<file path="src/rtl/id_ex_stage.sv">
// id_ex_stage: ID/EX pipeline register with ALU op decode, immediate select and EX/MEM, MEM/WB forwarding (ID_EX_NOR_EN adds nor decode)
module id_ex_stage #(
  parameter int DW = 32,
  parameter int RW = 5
) (
  input  logic          clk,
  input  logic          rst,
  input  logic          stall,
  input  logic          flush,
  input  logic          in_valid,
  input  logic [1:0]    aluop,
  input  logic [5:0]    funct,
  input  logic [DW-1:0] rs_data,
  input  logic [DW-1:0] rt_data,
  input  logic [15:0]   imm,
  input  logic          alusrc,
  input  logic          sign_ext,
  input  logic [RW-1:0] rs_addr,
  input  logic [RW-1:0] rt_addr,
  input  logic [RW-1:0] rd_addr,
  input  logic          regdst,
  input  logic          regwrite,
  input  logic          exmem_wr,
  input  logic [RW-1:0] exmem_rd,
  input  logic [DW-1:0] exmem_res,
  input  logic          memwb_wr,
  input  logic [RW-1:0] memwb_rd,
  input  logic [DW-1:0] memwb_res,
  output logic [3:0]    op,
  output logic [DW-1:0] A,
  output logic [DW-1:0] B,
  output logic [DW-1:0] store_data,
  output logic [RW-1:0] wr_addr,
  output logic          wr_en,
  output logic          out_valid,
  output logic          illegal
);
  logic [3:0]    dec_op, op_q;
  logic          dec_ill, ill_q, v_q, wen_q, src_q;
  logic [RW-1:0] wa_q, rsa_q, rta_q;
  logic [DW-1:0] rsd_q, rtd_q, ext_q, imm_ext, fwd_rs, fwd_rt;
  logic          bubble, load;
  assign bubble  = flush | ~in_valid;
  assign load    = flush | ~stall;
  assign imm_ext = sign_ext ? {{(DW-16){imm[15]}}, imm} : {{(DW-16){1'b0}}, imm};
  // ALU op decode from aluop/funct; unknown R-type funct falls back to add and flags illegal
  always_comb begin
    dec_op  = 4'b0010;
    dec_ill = 1'b0;
    if (aluop == 2'b01) dec_op = 4'b0110;
    else if (aluop == 2'b11) dec_op = 4'b0001;
    else if (aluop == 2'b10)
      case (funct)
        6'b100000: dec_op = 4'b0010;
        6'b100010: dec_op = 4'b0110;
        6'b100100: dec_op = 4'b0000;
        6'b100101: dec_op = 4'b0001;
        6'b101010: dec_op = 4'b0111;
`ifdef ID_EX_NOR_EN
        6'b100111: dec_op = 4'b1100;
`endif
        default:   dec_ill = 1'b1;
      endcase
  end
  // stage register: flush or an empty ID slot loads a bubble, stall holds, otherwise capture
  always_ff @(posedge clk or posedge rst) begin
    if (rst) begin
      v_q   <= 1'b0;
      wen_q <= 1'b0;
      op_q  <= 4'b0010;
      ill_q <= 1'b0;
      wa_q  <= '0;
      rsa_q <= '0;
      rta_q <= '0;
      rsd_q <= '0;
      rtd_q <= '0;
      ext_q <= '0;
      src_q <= 1'b0;
    end else if (load) begin
      v_q   <= ~bubble;
      wen_q <= ~bubble & regwrite;
      op_q  <= bubble ? 4'b0010 : dec_op;
      ill_q <= ~bubble & dec_ill;
      wa_q  <= bubble ? '0 : (regdst ? rd_addr : rt_addr);
      rsa_q <= bubble ? '0 : rs_addr;
      rta_q <= bubble ? '0 : rt_addr;
      rsd_q <= bubble ? '0 : rs_data;
      rtd_q <= bubble ? '0 : rt_data;
      ext_q <= bubble ? '0 : imm_ext;
      src_q <= ~bubble & alusrc;
    end
  end
  assign fwd_rs = (exmem_wr && exmem_rd != '0 && exmem_rd == rsa_q) ? exmem_res :
                  (memwb_wr && memwb_rd != '0 && memwb_rd == rsa_q) ? memwb_res : rsd_q;
  assign fwd_rt = (exmem_wr && exmem_rd != '0 && exmem_rd == rta_q) ? exmem_res :
                  (memwb_wr && memwb_rd != '0 && memwb_rd == rta_q) ? memwb_res : rtd_q;
  assign op         = op_q;
  assign A          = fwd_rs;
  assign store_data = fwd_rt;
  assign B          = src_q ? ext_q : fwd_rt;
  assign wr_addr    = wa_q;
  assign wr_en      = wen_q;
  assign out_valid  = v_q;
  assign illegal    = ill_q;
endmodule

</file>
<file path="config.mk">
export PLATFORM = asap7
export DESIGN_NAME = id_ex_stage
export DESIGN_NICKNAME = d
export VERILOG_FILES = /design/src/rtl/id_ex_stage.sv
export SDC_FILE = /design/constraint.sdc
export NUM_CORES = 1
export LEC_CHECK = 0
export BUFFER_PORTS_ARGS = -buffer_cell BUFx2_ASAP7_75t_R
export CORE_MARGIN = 0.5
export CORE_UTILIZATION = 45
export CORNER = TC
export DETAILED_ROUTE_END_ITERATION = 7
export PLACE_DENSITY = 0.74
export SYNTH_ARGS = -nofsm -noshare
export SYNTH_HDL_FRONTEND = slang
export SYNTH_SLANG_ARGS = --single-unit
export TNS_END_PERCENT = 20
</file>
<file path="constraint.sdc">
# times in ps, capacitances in fF
create_clock -name clk -period 1110 [get_ports clk]
set_clock_uncertainty 20 [all_clocks]
set_input_delay 0 -clock clk [delete_from_list [all_inputs] [get_ports clk]]
set_output_delay 0 -clock clk [all_outputs]
set_load 10 [all_outputs]
</file>
Word-level counts from Yosys, hierarchy flattened
Cells that the tools add are included.

storage, ports and cells
  memories = 0
  logic and storage cells = 62
  latch bits = 0
  memory bits (read-only) = 0
  RAM bits = 0
  input bits = 188
  register bits = 119
  output and inout bits = 108

cells by class
  bitwise operators = 8
  eq/ne operators = 12
  $add $sub $neg = 0
  muxes and demuxes = 22
  shifts and indexed selects = 0
  multipliers = 0
  divide/modulo/power cells = 0
  order comparisons = 0
  reduce and logical (&&, ||, !) cells = 9

operators with widths
  cell                                                                    number
  32-bit 2-to-1 mux                                                       9
  6-bit equality test (second input constant)                             5
  5-bit equality test                                                     4
  5-bit 2-to-1 mux                                                        4
  3-bit case mux with 4 select lines                                      1
  5-bit nonzero test                                                      2
  3-bit 2-to-1 mux                                                        3
  1-bit logical AND                                                       6
  5-bit OR reduction                                                      1
  2-bit equality test (second input constant)                             2
  1-bit 2-to-1 mux                                                        4
  4-bit 2-to-1 mux                                                        1
  1-bit AND                                                               3
  1-bit NOT                                                               3
  2-bit by 1-bit equality test with 1-bit output (second input constant)  1
  1-bit bitwise OR                                                        2

Depth between registers and ports, before layout
Gate-level depths: netlist (run 1).

  depth in word-level cells = 7
  gate-level depth with buffers = 8
  mapped depth without buffers = 5

Worst setup path before layout (run 1)
Ideal clock, no wire load.

  path type = reg-to-output
  start point = register rta_q[1]
  end point = output port B[10]
  data required time = 1090.0 ps
  cell stages (with the launch flop) = 7
  slack = 741.9 ps
  data arrival time = 348.1 ps
  buffers on the path = 1
  path through = DFFASRHQNx1 XNOR2x1 OR5x1 NOR2x2 BUFx3 OA31x2 AO21x1

on the way
  longest elaborated chain between the ends = 5
  elaborated cells between the ends (all ways) = 7
  classes of those cells = eq/ne: 2; mux: 3; reduce/logical: 2

ends and longest elaborated chain
  what                      line  RTL
  start: declaration        40    logic [RW-1:0] wa_q, rsa_q, rta_q;
  start signal: assignment  86    rta_q <= bubble ? '0 : rt_addr;
  5-bit equality test       96    (memwb_wr && memwb_rd != '0 && memwb_rd == rta_q) ? memwb_res : rtd_q;
  1-bit logical AND         96
  32-bit 2-to-1 mux         96
  32-bit 2-to-1 mux (*)     95    assign fwd_rt = (exmem_wr && exmem_rd != '0 && exmem_rd == rta_q) ? exmem_res :
  named net store_data[10]  32    output logic [DW-1:0] store_data,
  32-bit 2-to-1 mux (*)     100   assign B = src_q ? ext_q : fwd_rt;
  end: declaration          31    output logic [DW-1:0] B,

Mark *: on every way through the listed nets, which the timed path passes. The rest lies on a longest branch.

Worst setup path in the final report (run 1)
  start point = register rta_q[1]
  end point = output port B[1]

on the way
  longest elaborated chain between the ends = 5
  elaborated cells between the ends (all ways) = 7
  classes of those cells = eq/ne: 2; mux: 3; reduce/logical: 2

ends and longest elaborated chain
  what                   line
  5-bit equality test    96
  1-bit logical AND      96
  32-bit 2-to-1 mux      96
  32-bit 2-to-1 mux (*)  95
  32-bit 2-to-1 mux (*)  100

Every way passes the cells marked *; elsewhere a longest branch is shown, timed or not.

==> qor.csv, run 1 <==
stage,metric,value,unit
drt,DR iter-0 viols,297,
worst_setup_path,CP Launch Type,flop,
logic_synthesis,Unique masters post-synth,38,
placement,placed cell area,127.1,um2
drt,M3 routed WL,1.922,mm
drt,drt pass-1 iters,4,
sta,# setup viols final,0,
logic_synthesis,adder-cell share of the synthesized area,0,%
worst_setup_path,worst r2r dst,src_q$_DFFE_PP0P_,
worst_setup_path,CP max FO,33,
placement,Routability Congestion,0.5844,
drt,remaining antenna violation count,0,
run,Max-Cap Viols,0,
logic_synthesis,post-synthesis compound-gate area fraction,35.18,%
worst_setup_path,Critical Path Start,rta_q[1]$_DFFE_PP0P_,
logic_synthesis,largest family of logic cells by synthesized area,compound AO/OA/AOI/OAI gates,
grt,GR Util M2,36.30,%
sta,max-slew violations,0,
worst_setup_path,critical path endpoint category,output port,
grt,GR Overflow Total,0,
cells_and_area,Final nets,1806,
logic_synthesis,Mapped Area,104.2,um2
worst_setup_path,CP peak stage delay,136,ps
sta,final period utilization,56.78,%
grt,GRT Total Usage,15.44,%
pwr,Pleak,139.0,nW
cts,Post-CTS Resized,0,
sta,"Hold Violations, Final",0,
drt,drt wl/cell,2.264,um
grt,M4 GRT Util,4.711,%
logic_synthesis,Syn Inst Count,772,
worst_setup_path,Worst Path Arrival,610,ps
placement,PortBufs,294,
floorplanning,Die Height,16.22,um
cts,"Clk Latency, worst-skew pair",69,ps
logic_synthesis,xor/xnor share of the synthesized area,3.135,%
pwr,VDD IR-drop max,0.9481,mV
grt,vias in the first global route,9964,
cells_and_area,n_diodes,0,
logic_synthesis,Synth Warn #,1,
sta,final setup TNS,0,ps
sta,clock period minus worst slack,630.3,ps
logic_synthesis,syn avg cell area,0.1350,um2
worst_setup_path,crit-path cells,XNOR2x1 > OR5x1 > NOR2x2 > OA31x2 > AO21x1 > BUFx2,
logic_synthesis,Simple-Gate Fraction of Synth Area,13.00,%
grt,layer carrying the most global-route usage,M2,
floorplanning,die area,263.0,um2
worst_setup_path,CP Class,reg -> out,
logic_synthesis,register area share after synthesis,37.48,%
cts,root buffer selected by CTS,BUFx4,
cts,clock buffer depth,2,
cells_and_area,"Area growth, synth to finish",60.54,%
min_path,HP Class,in -> reg,
outcome,status,completed,
grt,largest net degree at the start of global routing,104,
grt,first-pass GRT wire length,5.162,mm
sta,normalized max-slew margin,14.68,%
worst_setup_path,r2r startpoint,src_q$_DFFE_PP0P_,
pwr,pwr dens,1546,nW/um2
cells_and_area,final core utilization,72.90,%
placement,dpl cells,1198,
cts,Sink Count,103,
cells_and_area,Post-Layout Cell Count,1735,
cells_and_area,most frequent cells in the layout,"BUFx2 (815), INVx1 (110), DFFASRHQNx1 (103), TIEHIx1 (103), AO32x1 (101)",
cts,TritonCTS clock tree,built,
drt,vias post-DR,12546,
drt,routed length on M4,625,um
cells_and_area,fraction of layout instances using a drive strength above 1,60.26,%
grt,M3 track demand over resource,29.95,%
cts,Post-CTS Setup Inserts,0,
worst_setup_path,FF-to-FF path depth,3,
floorplanning,Starting Density,45.41,%
cts,H-tree levels,3,
logic_synthesis,post-synthesis register bit count,103,
floorplanning,Die X,16.22,um
worst_setup_path,Crit-path slowest cell,OR5x1,
cells_and_area,"commonest non-fill, non-tap cell in the layout",BUFx2,
sta,RSZ-0062 raised after global routing,false,
floorplanning,Core Area,229.4,um2
cts,CTS buffer count,9,
floorplanning,num ports,296,
worst_setup_path,CP endpoint,B[1],
sta,Worst-Margin Slew,273.0,ps
cells_and_area,Finished Cell Area,167.3,um2
worst_setup_path,worst reg-to-reg setup slack,846,ps
cts,clk slew on worst S/H paths,34,ps
worst_setup_path,CP required,1090,ps
drt,Vias/cell,7.231,
sta,Fmax,1587,MHz
drt,# DRC,0,
placement,Detailed Place HPWL,2.266,mm
drt,Total Routed Length,3.928,mm
floorplanning,row cnt,56,
drt,wl on M2,1.169,mm
## layout make-up
type | count | area, um2
timing repair buffer | 820 | 59.85
multi-input combinational | 468 | 53.46
clock buffer | 10 | 1.123
sequential | 103 | 39.05
inverter | 112 | 4.943
tie | 104 | 4.549
clock inverter | 6 | 1.021
tap | 112 | 3.266
fill | 1144 | 62.17
## worst max-delay path, delay by kind of cell, from the launching register on
| family | cells | cell delay (ps) |
|---|---|---|
| compound gates | 2 | 92 |
| flops | 1 | 90 |
| xor+xnor | 1 | 31 |
| buf+inv | 1 | 38 |
| simple gates | 2 | 268 |
## cell families after synthesis
family                 Yosys count
XOR/XNOR                        20
other                            2
flip-flops                     103
AO/OA/AOI/OAI                  311
buffers and inverters          199
AND/OR/NAND/NOR                137
## timing repair
item                       4_1_cts  5_1_grt
setup endpoints to repair        0        0
hold buffers                   246      275
hold endpoints to repair       154      154
## state kept, by name, indices dropped and copies added (netlist names), 3 cells and up
register,cells
ext_q,17
wr_addr,5
rsa_q,5
rta_q,5
rtd_q,32
rsd_q,32
op,3
## where the power goes
group	total (W)	internal [W]	switching, W
clock	0.0000636	0.0000219	0.0000416
combinational	0.000121	0.0000530	0.0000681
sequential	0.0000738	0.0000708	0.00000293
total	0.000259	0.000146	0.000113
## through the flow
stage,total power (W),setup WS [ps],hold WS [ps]
finish,0.0002585,479.7,4.371
CTS,0.0002399,498.4,-73.64
global placement,0.0001651,583.0,3.327
detailed placement,0.0001654,579.2,3.502
global route,0.0002645,467.8,1.092
floorplan,0.0001417,697.3,-13.37
## synthesized netlist by cell type, drive strengths merged
master	number	area share, %
OA211	3	0.34
AO32	101	11
OA31	28	5.9
AND2	9	0.76
INV	112	4.7
OR3	63	5.3
BUF	87	6.4
AND4	4	0.39
OR4	3	0.29
AO21	67	5.8
AOI21	33	3.7
AO221	4	0.56
OAI21	1	0.11
AND3	2	0.17
AND5	29	3.4
NAND3	1	0.28
AO22	4	0.50
NOR2	18	1.6
DFFASRHQN	103	37
TIELO	1	0.042
OAI22	1	0.14
XNOR2	12	1.9
OR2	2	0.17
OR5	4	0.45
AOI22	1	0.14
OA22	2	0.28
XOR2	8	1.2
TIEHI	1	0.042
OA21	66	6.5
NAND2	2	0.22
## routing by layer
metal  up-vias  part of all wire (%)
M1        4440                     -
M2        6438                    30
M3        1415                    49
M4         253                    16
M5           0                   5.4
M6           0                     0
M7           -                     0
## worst min-delay path by stage
| stage | startpoint | cells past startpoint | endpoint |
|---|---|---|---|
| finish | aluop[1] | 7 | op[2]$_DFFE_PP0P_ |
| floorplan | rt_data[0] | 1 | rtd_q[0]$_DFFE_PP0P_ |
| detailed placement | rs_addr[1] | 2 | rsa_q[1]$_DFFE_PP0P_ |
| CTS | rs_data[17] | 2 | rsd_q[17]$_DFFE_PP0P_ |
| global route | aluop[1] | 7 | op[2]$_DFFE_PP0P_ |
| global placement | imm[1] | 2 | ext_q[1]$_DFFE_PP0P_ |
Power figures use the tool's default switching activity.
==> run 2: changes to the inputs <==
--- a/config.mk
+++ b/config.mk
@@ -10,7 +10,7 @@
 export CORE_UTILIZATION = 45
 export CORNER = TC
 export DETAILED_ROUTE_END_ITERATION = 7
-export PLACE_DENSITY = 0.74
+export PLACE_DENSITY = 0.77
 export SYNTH_ARGS = -nofsm -noshare
 export SYNTH_HDL_FRONTEND = slang
 export SYNTH_SLANG_ARGS = --single-unit
==> constraint.sdc (replaced) <==
# times in ps, capacitances in fF
create_clock -name clk -period 528 [get_ports clk]
set_clock_uncertainty 20 [all_clocks]
set_input_delay 0 -clock clk [delete_from_list [all_inputs] [get_ports clk]]
set_output_delay 0 -clock clk [all_outputs]
set_load 10 [all_outputs]
==> qor.csv, run 2 (same netlist as run 1, synthesis figures left out) <==
stage,metric,value,unit,change
outcome,status,completed,,
sta,Fmax,1998,MHz,
cells_and_area,n_diodes,0,,unchanged
drt,drt wl/cell,2.219,um,-2.0%
drt,remaining antenna violation count,0,,unchanged
placement,PortBufs,294,,unchanged
sta,# setup viols final,0,,unchanged
drt,routed length on M4,569,um,-9.0%
cts,H-tree levels,3,,unchanged
pwr,VDD IR-drop max,1.494,mV,+58%
grt,GRT Total Usage,15.45,%,+0.016 points
cts,Sink Count,103,,unchanged
sta,"Hold Violations, Final",0,,unchanged
cells_and_area,most frequent cells in the layout,"BUFx2 (831), INVx1 (110), DFFASRHQNx1 (103), TIEHIx1 (103), AO32x1 (101)",,
cells_and_area,fraction of layout instances using a drive strength above 1,60.86,%,+0.60 points
cells_and_area,Final nets,1831,,+1.4%
floorplanning,Die X,16.22,um,unchanged
cts,clk slew on worst S/H paths,34,ps,about the same
grt,largest net degree at the start of global routing,100,,-3.8%
min_path,HP Class,in -> reg,,
grt,first-pass GRT wire length,5.182,mm,+0.39%
cells_and_area,"Area growth, synth to finish",62.41,%,
worst_setup_path,r2r startpoint,src_q$_DFFE_PP0P_,,
pwr,Overall Power,0.0005494,W,+110%
sta,RSZ-0062 raised after global routing,false,,
worst_setup_path,Crit-path slowest cell,NAND3x2,,
sta,Worst-Margin Slew,228.1,ps,-44.91 ps
floorplanning,num ports,296,,unchanged
drt,drt pass-1 iters,5,,+1
worst_setup_path,CP max FO,32,,-3.0%
placement,Routability Congestion,0.5795,,-0.84%
drt,DR iter-0 viols,253,,-15%
floorplanning,die area,263.0,um2,unchanged
cells_and_area,FILL cells,1123,,-1.8%
floorplanning,Starting Density,45.41,%,unchanged
sta,normalized max-slew margin,28.71,%,+14 points
cts,CTS buffer count,9,,unchanged
placement,Detailed Place HPWL,2.355,mm,+3.9%
worst_setup_path,CP required,508,ps,-582 ps
cts,Post-CTS Resized,0,,unchanged
drt,wl on M2,1.179,mm,+0.86%
worst_setup_path,CP peak stage delay,98,ps,-38 ps
sta,max-slew violations,0,,unchanged
run,Max-Cap Viols,0,,unchanged
cells_and_area,Multi-input gate area,53.46,um2,unchanged
pwr,Pleak,142.8,nW,+2.7%
drt,Vias/cell,7.108,,-1.7%
drt,# DRC,0,,unchanged
worst_setup_path,Worst Path Arrival,481,ps,-130 ps
cells_and_area,"commonest non-fill, non-tap cell in the layout",BUFx2,,
sta,final period utilization,94.80,%,
grt,GR Overflow Total,0,,unchanged
worst_setup_path,Critical Path Start,rta_q[0]$_DFFE_PP0P_,,
floorplanning,Core Area,229.4,um2,unchanged
min_path,Worst Hold Launch,aluop[0],,
cells_and_area,Seq. cell area,39.05,um2,unchanged
grt,vias in the first global route,10083,,+1.2%
worst_setup_path,crit-path cells,XOR2x2 > NAND3x2 > OR2x2 > AO221x1 > AO22x1 > BUFx2,,
cells_and_area,largest registers,"rsd_q: 32 flops, rtd_q: 32 flops, ext_q: 17 flops",,
cts,"Clk Latency, worst-skew pair",70,ps,about the same
worst_setup_path,CP Class,reg -> out,,
worst_setup_path,critical path endpoint category,output port,,
cts,Post-CTS Setup Inserts,0,,unchanged
drt,M3 routed WL,1.949,mm,+1.4%
cts,# hold bufs at CTS,246,,unchanged
pwr,pwr dens,3247,nW/um2,+110%
worst_setup_path,CP Launch Type,flop,,
floorplanning,row cnt,56,,unchanged
worst_setup_path,"delay-heaviest family, CP",simple AND/OR/NAND/NOR gates,,
worst_setup_path,WP buf/inv,1,,unchanged
floorplanning,Die Height,16.22,um,unchanged
sta,final setup TNS,0,ps,unchanged
cts,root buffer selected by CTS,BUFx4,,
drt,vias post-DR,12510,,-0.29%
sta,clock period minus worst slack,500.6,ps,
cts,clock buffer depth,2,,unchanged
cts,TritonCTS clock tree,built,,
drt,Total Routed Length,3.906,mm,-0.56%
-- run 2: cell type report --
class / count / area share, %
Clock buffer: 12 / 0.8099
Clock inverter: 4 / 0.3791
Inverter: 112 / 2.921
Multi-Input combinational cell: 468 / 31.60
Sequential cell: 103 / 23.07
Tap cell: 112 / 1.930
Tie cell: 104 / 2.688
Timing Repair Buffer: 845 / 36.60
-- run 2: where the power goes --
part	switching, W	internal (W)
clock network	0.0000859	0.0000522
registers	0.00000617	0.000149
logic	0.000143	0.000113
total	0.000235	0.000314
-- run 2: path summary, 6_finish.rpt --
path	cells after the start	slack (ps)	endpoint
setup / recovery	6	27	B[11]
hold / removal	7	7	op[1]$_DFFE_PP1P_
setup reg to reg	3	263	src_q$_DFFE_PP0P_
hold reg to reg	2	53	out_valid$_DFFE_PP0P_
max in group asynchronous	8	339	rtd_q[25]$_DFFE_PP0P_
min in group asynchronous	7	10	illegal$_DFFE_PP0P_
-- run 2: per-layer routing --
layer	part of all wire [%]	up-vias	track usage, %
M7	0	-	0
M6	0.33	0	0.8094
M5	5.0	6	4.460
M4	15	243	4.441
M3	50	1307	30.49
M2	30	6466	36.03
M1	-	4488	-
-- run 2: metrics by stage --
stage	util (%)	worst slack (ps)	instance area, um2	hold WS, ps	std cells
2_1_floorplan	-	115.3	108.7	-13.37	874
3_3_place_gp	55.85	128.5	128.1	3.224	1208
3_5_place_dp	55.85	121.0	128.1	3.580	1208
4_1_cts	64.54	41.91	148.1	-73.64	1470
5_1_grt	73.75	20.04	169.2	4.196	1760
6_report	73.75	27.44	169.2	6.654	1760
-- run 2: worst register-to-register path: stages (launching register included) --
cell and delay [ps]:
DFFASRHQNx1 116, INVx1 60, AO32x1 38, BUFx2 19
==> run 3: changes to the inputs <==
--- a/config.mk
+++ b/config.mk
@@ -5,12 +5,13 @@
 export SDC_FILE = /design/constraint.sdc
 export NUM_CORES = 1
 export LEC_CHECK = 0
+export ABC_AREA = 1
 export BUFFER_PORTS_ARGS = -buffer_cell BUFx2_ASAP7_75t_R
 export CORE_MARGIN = 0.5
 export CORE_UTILIZATION = 45
 export CORNER = TC
 export DETAILED_ROUTE_END_ITERATION = 7
-export PLACE_DENSITY = 0.77
+export PLACE_DENSITY = 0.76
 export SYNTH_ARGS = -nofsm -noshare
 export SYNTH_HDL_FRONTEND = slang
 export SYNTH_SLANG_ARGS = --single-unit
==> qor.csv, run 3 <==
stage,metric,value,unit,change
logic_synthesis,Synth area leader,DFFASRHQNx1,,
drt,vias post-DR,12065,,-3.6%
sta,"Hold Violations, Final",0,,unchanged
cts,clock buffer depth,2,,unchanged
outcome,status,completed,,
sta,PnR worst setup slack,57.45,ps,+30.01 ps
drt,drt wl/cell,2.074,um,-6.6%
worst_setup_path,worst reg-to-reg setup slack,312,ps,+48 ps
cells_and_area,Finished Cell Area,171.3,um2,+1.3%
worst_setup_path,worst r2r dst,src_q$_DFFE_PP0P_,,
cells_and_area,"commonest non-fill, non-tap cell in the layout",BUFx2,,
worst_setup_path,CP Launch Type,flop,,
floorplanning,die area,270.2,um2,+2.7%
cts,clk slew on worst S/H paths,32,ps,about the same
min_path,HP Class,in -> reg,,
grt,GRT Total Usage,14.48,%,-0.97 points
floorplanning,Starting Density,45.28,%,-0.14 points
worst_setup_path,critical path endpoint category,output port,,
cts,H-tree levels,3,,unchanged
cells_and_area,largest registers,"rsd_q: 32 flops, rtd_q: 32 flops, ext_q: 17 flops",,
worst_setup_path,CP Class,reg -> out,,
drt,DR iter-0 viols,248,,-2.0%
logic_synthesis,ys async rst share,100.0,%,unchanged
cells_and_area,"Area growth, synth to finish",59.78,%,
sta,final setup TNS,0,ps,unchanged
run,Max-Cap Viols,0,,unchanged
cts,"Clk Latency, worst-skew pair",68,ps,-2 ps
grt,largest net degree at the start of global routing,98,,-2.0%
min_path,Worst Hold Launch,rs_data[29],,
min_path,Hold Path Sink,rsd_q[29]$_DFFE_PP0P_,,
logic_synthesis,Mapped Area,107.2,um2,+2.9%
pwr,Pleak,145.6,nW,+2.0%
logic_synthesis,Unique masters post-synth,33,,-13%
floorplanning,row cnt,57,,+1.8%
logic_synthesis,Synth Warn #,1,,unchanged
logic_synthesis,most used standard cell by instance count after synthesis,INVx1,,
sta,# setup viols final,0,,unchanged
drt,Total Routed Length,3.845,mm,-1.6%
floorplanning,Die X,16.44,um,+1.4%
logic_synthesis,xor/xnor share of the synthesized area,2.991,%,-0.14 points
placement,PortBufs,294,,unchanged
cells_and_area,most frequent cells in the layout,"BUFx2 (818), INVx1 (210), OAI21x1 (114)",,
pwr,VDD IR-drop max,1.510,mV,+1.1%
logic_synthesis,Syn Inst Count,861,,+12%
logic_synthesis,top post-synthesis cells by area,"DFFASRHQNx1 (36%), OAI21x1 (12%), AO32x1 (11%)",,
logic_synthesis,Simple-Gate Fraction of Synth Area,12.73,%,-0.27 points
sta,final period utilization,89.12,%,-5.7 points
placement,Routability Congestion,0.5624,,-3.0%
logic_synthesis,largest family of logic cells by synthesized area,compound AO/OA/AOI/OAI gates,,
grt,vias in the first global route,9979,,-1.0%
sta,Worst-Margin Slew,241.8,ps,+13.68 ps
worst_setup_path,Critical Path Start,rta_q[2]$_DFFE_PP0P_,,
sta,Fmax,2125,MHz,+6.4%
sta,normalized max-slew margin,24.44,%,-4.3 points
worst_setup_path,CP max FO,32,,unchanged
logic_synthesis,adder-cell share of the synthesized area,0,%,unchanged
logic_synthesis,register area share after synthesis,36.41,%,-1.1 points
cts,TritonCTS clock tree,built,,
placement,Detailed Place HPWL,2.296,mm,-2.5%
logic_synthesis,syn avg cell area,0.1245,um2,-7.7%
worst_setup_path,r2r startpoint,src_q$_DFFE_PP0P_,,
floorplanning,num ports,296,,unchanged
drt,# DRC,0,,unchanged
sta,clock period minus worst slack,470.6,ps,-30.01 ps
cts,Post-CTS Resized,0,,unchanged
cts,CTS buffer count,9,,unchanged
logic_synthesis,post-synthesis compound-gate area fraction,33.28,%,-1.9 points
floorplanning,Core Area,236.9,um2,+3.2%
cells_and_area,Final nets,1923,,+5.0%
cts,root buffer selected by CTS,BUFx4,,
drt,Vias/cell,6.508,,-8.4%
min_path,Hold Crit Depth,6,,-1
worst_setup_path,FF-to-FF path depth,3,,unchanged
logic_synthesis,area fraction of the dominant cell type after synthesis,36.41,%,-1.1 points
placement,placed cell area,131.5,um2,+2.6%
floorplanning,Die Height,16.44,um,+1.4%
worst_setup_path,CP required,508,ps,about the same
logic_synthesis,most frequent cells after synthesis,"INVx1 (212), OAI21x1 (114), DFFASRHQNx1 (103), AO32x1 (99), AOI21x1 (82)",,
placement,pre-CTS setup slack,144.9,ps,+23.90 ps
cells_and_area,fraction of layout instances using a drive strength above 1,52.41,%,-8.4 points
logic_synthesis,ys flop type,DFFASRHQNx1,,
grt,GR Overflow Total,0,,unchanged
logic_synthesis,post-synthesis register bit count,103,,unchanged
worst_setup_path,Worst Path Arrival,451,ps,-30 ps
drt,remaining antenna violation count,0,,unchanged
grt,first-pass GRT wire length,4.932,mm,-4.8%
pwr,pwr dens,3176,nW/um2,-2.2%
cts,Sink Count,103,,unchanged
cells_and_area,n_diodes,0,,unchanged
drt,drt pass-1 iters,4,,-1
sta,max-slew violations,0,,unchanged
sta,RSZ-0062 raised after global routing,false,,
run 3: cell type report:
cell class	count	area, um2
fillers	1072	65.51
repair buffers	829	60.67
multi-input cells	473	52.55
flip-flops and latches	103	39.05
inverters	215	9.506
tie cells	104	4.549
well taps	114	3.324
clock buffers	12	1.371
clock inverters	4	0.3353
run 3: per-layer routing:
layer	part of all wire (%)	routed length, um	track usage [%]	vias up
M1	-	-	-	4469
M2	28	1095	30.81	6293
M3	53	2054	31.32	1140
M4	15	565	5.557	161
M5	3.4	130	2.768	2
M6	0	0	0	0
M7	0	0	0	-
run 3: critical path, stage by stage, from the launching register on:
cell and delay (ps):
DFFASRHQNx1 74, XNOR2x2 46, NOR2x1 15, NAND2x1 17
NOR3x2 84, NOR2x1 39, OAI21x1 26, OAI21x1 12
BUFx2 45
run 3: worst max-delay path by stage:
stage                              endpoint  slack (ps)  cells after the start
final                                 B[25]          57                      8
after CTS                             B[20]          66                      8
after global placement                 B[5]         146                      8
after detailed placement              B[20]         145                      8
after floorplan           op[1]$_DFFE_PP1P_         115                      1
after global routing                  B[16]          40                      8
run 3: cell families after synthesis:
family,after synthesis
AO/OA/AOI/OAI,307
XOR/XNOR,20
buffers and inverters,283
flip-flops,103
other,2
AND/OR/NAND/NOR,146
run 3: where the power goes:
part           internal (W)  switching [W]  total (W)
logic              0.000107       0.000151   0.000258
clock network     0.0000507      0.0000813   0.000132
registers          0.000149     0.00000501   0.000154
run 3: repair_timing:
action | in CTS | in global routing
setup buffers | 0 | 0
endpoints found under the hold margin | 163 | 163
hold buffers | 268 | 255
run 3: stage by stage:
stage                     hold WS, ps  std cells  utilization [%]  total power [W]
after global placement          2.781       1315            55.52        0.0003484
after global routing           0.4959       1854            72.34        0.0005569
after detailed placement        3.027       1315            55.52        0.0003492
final                          0.1633       1854            72.34        0.0005441
after CTS                      -70.50       1599            64.49        0.0005065
after floorplan                -14.06        963                -        0.0002969
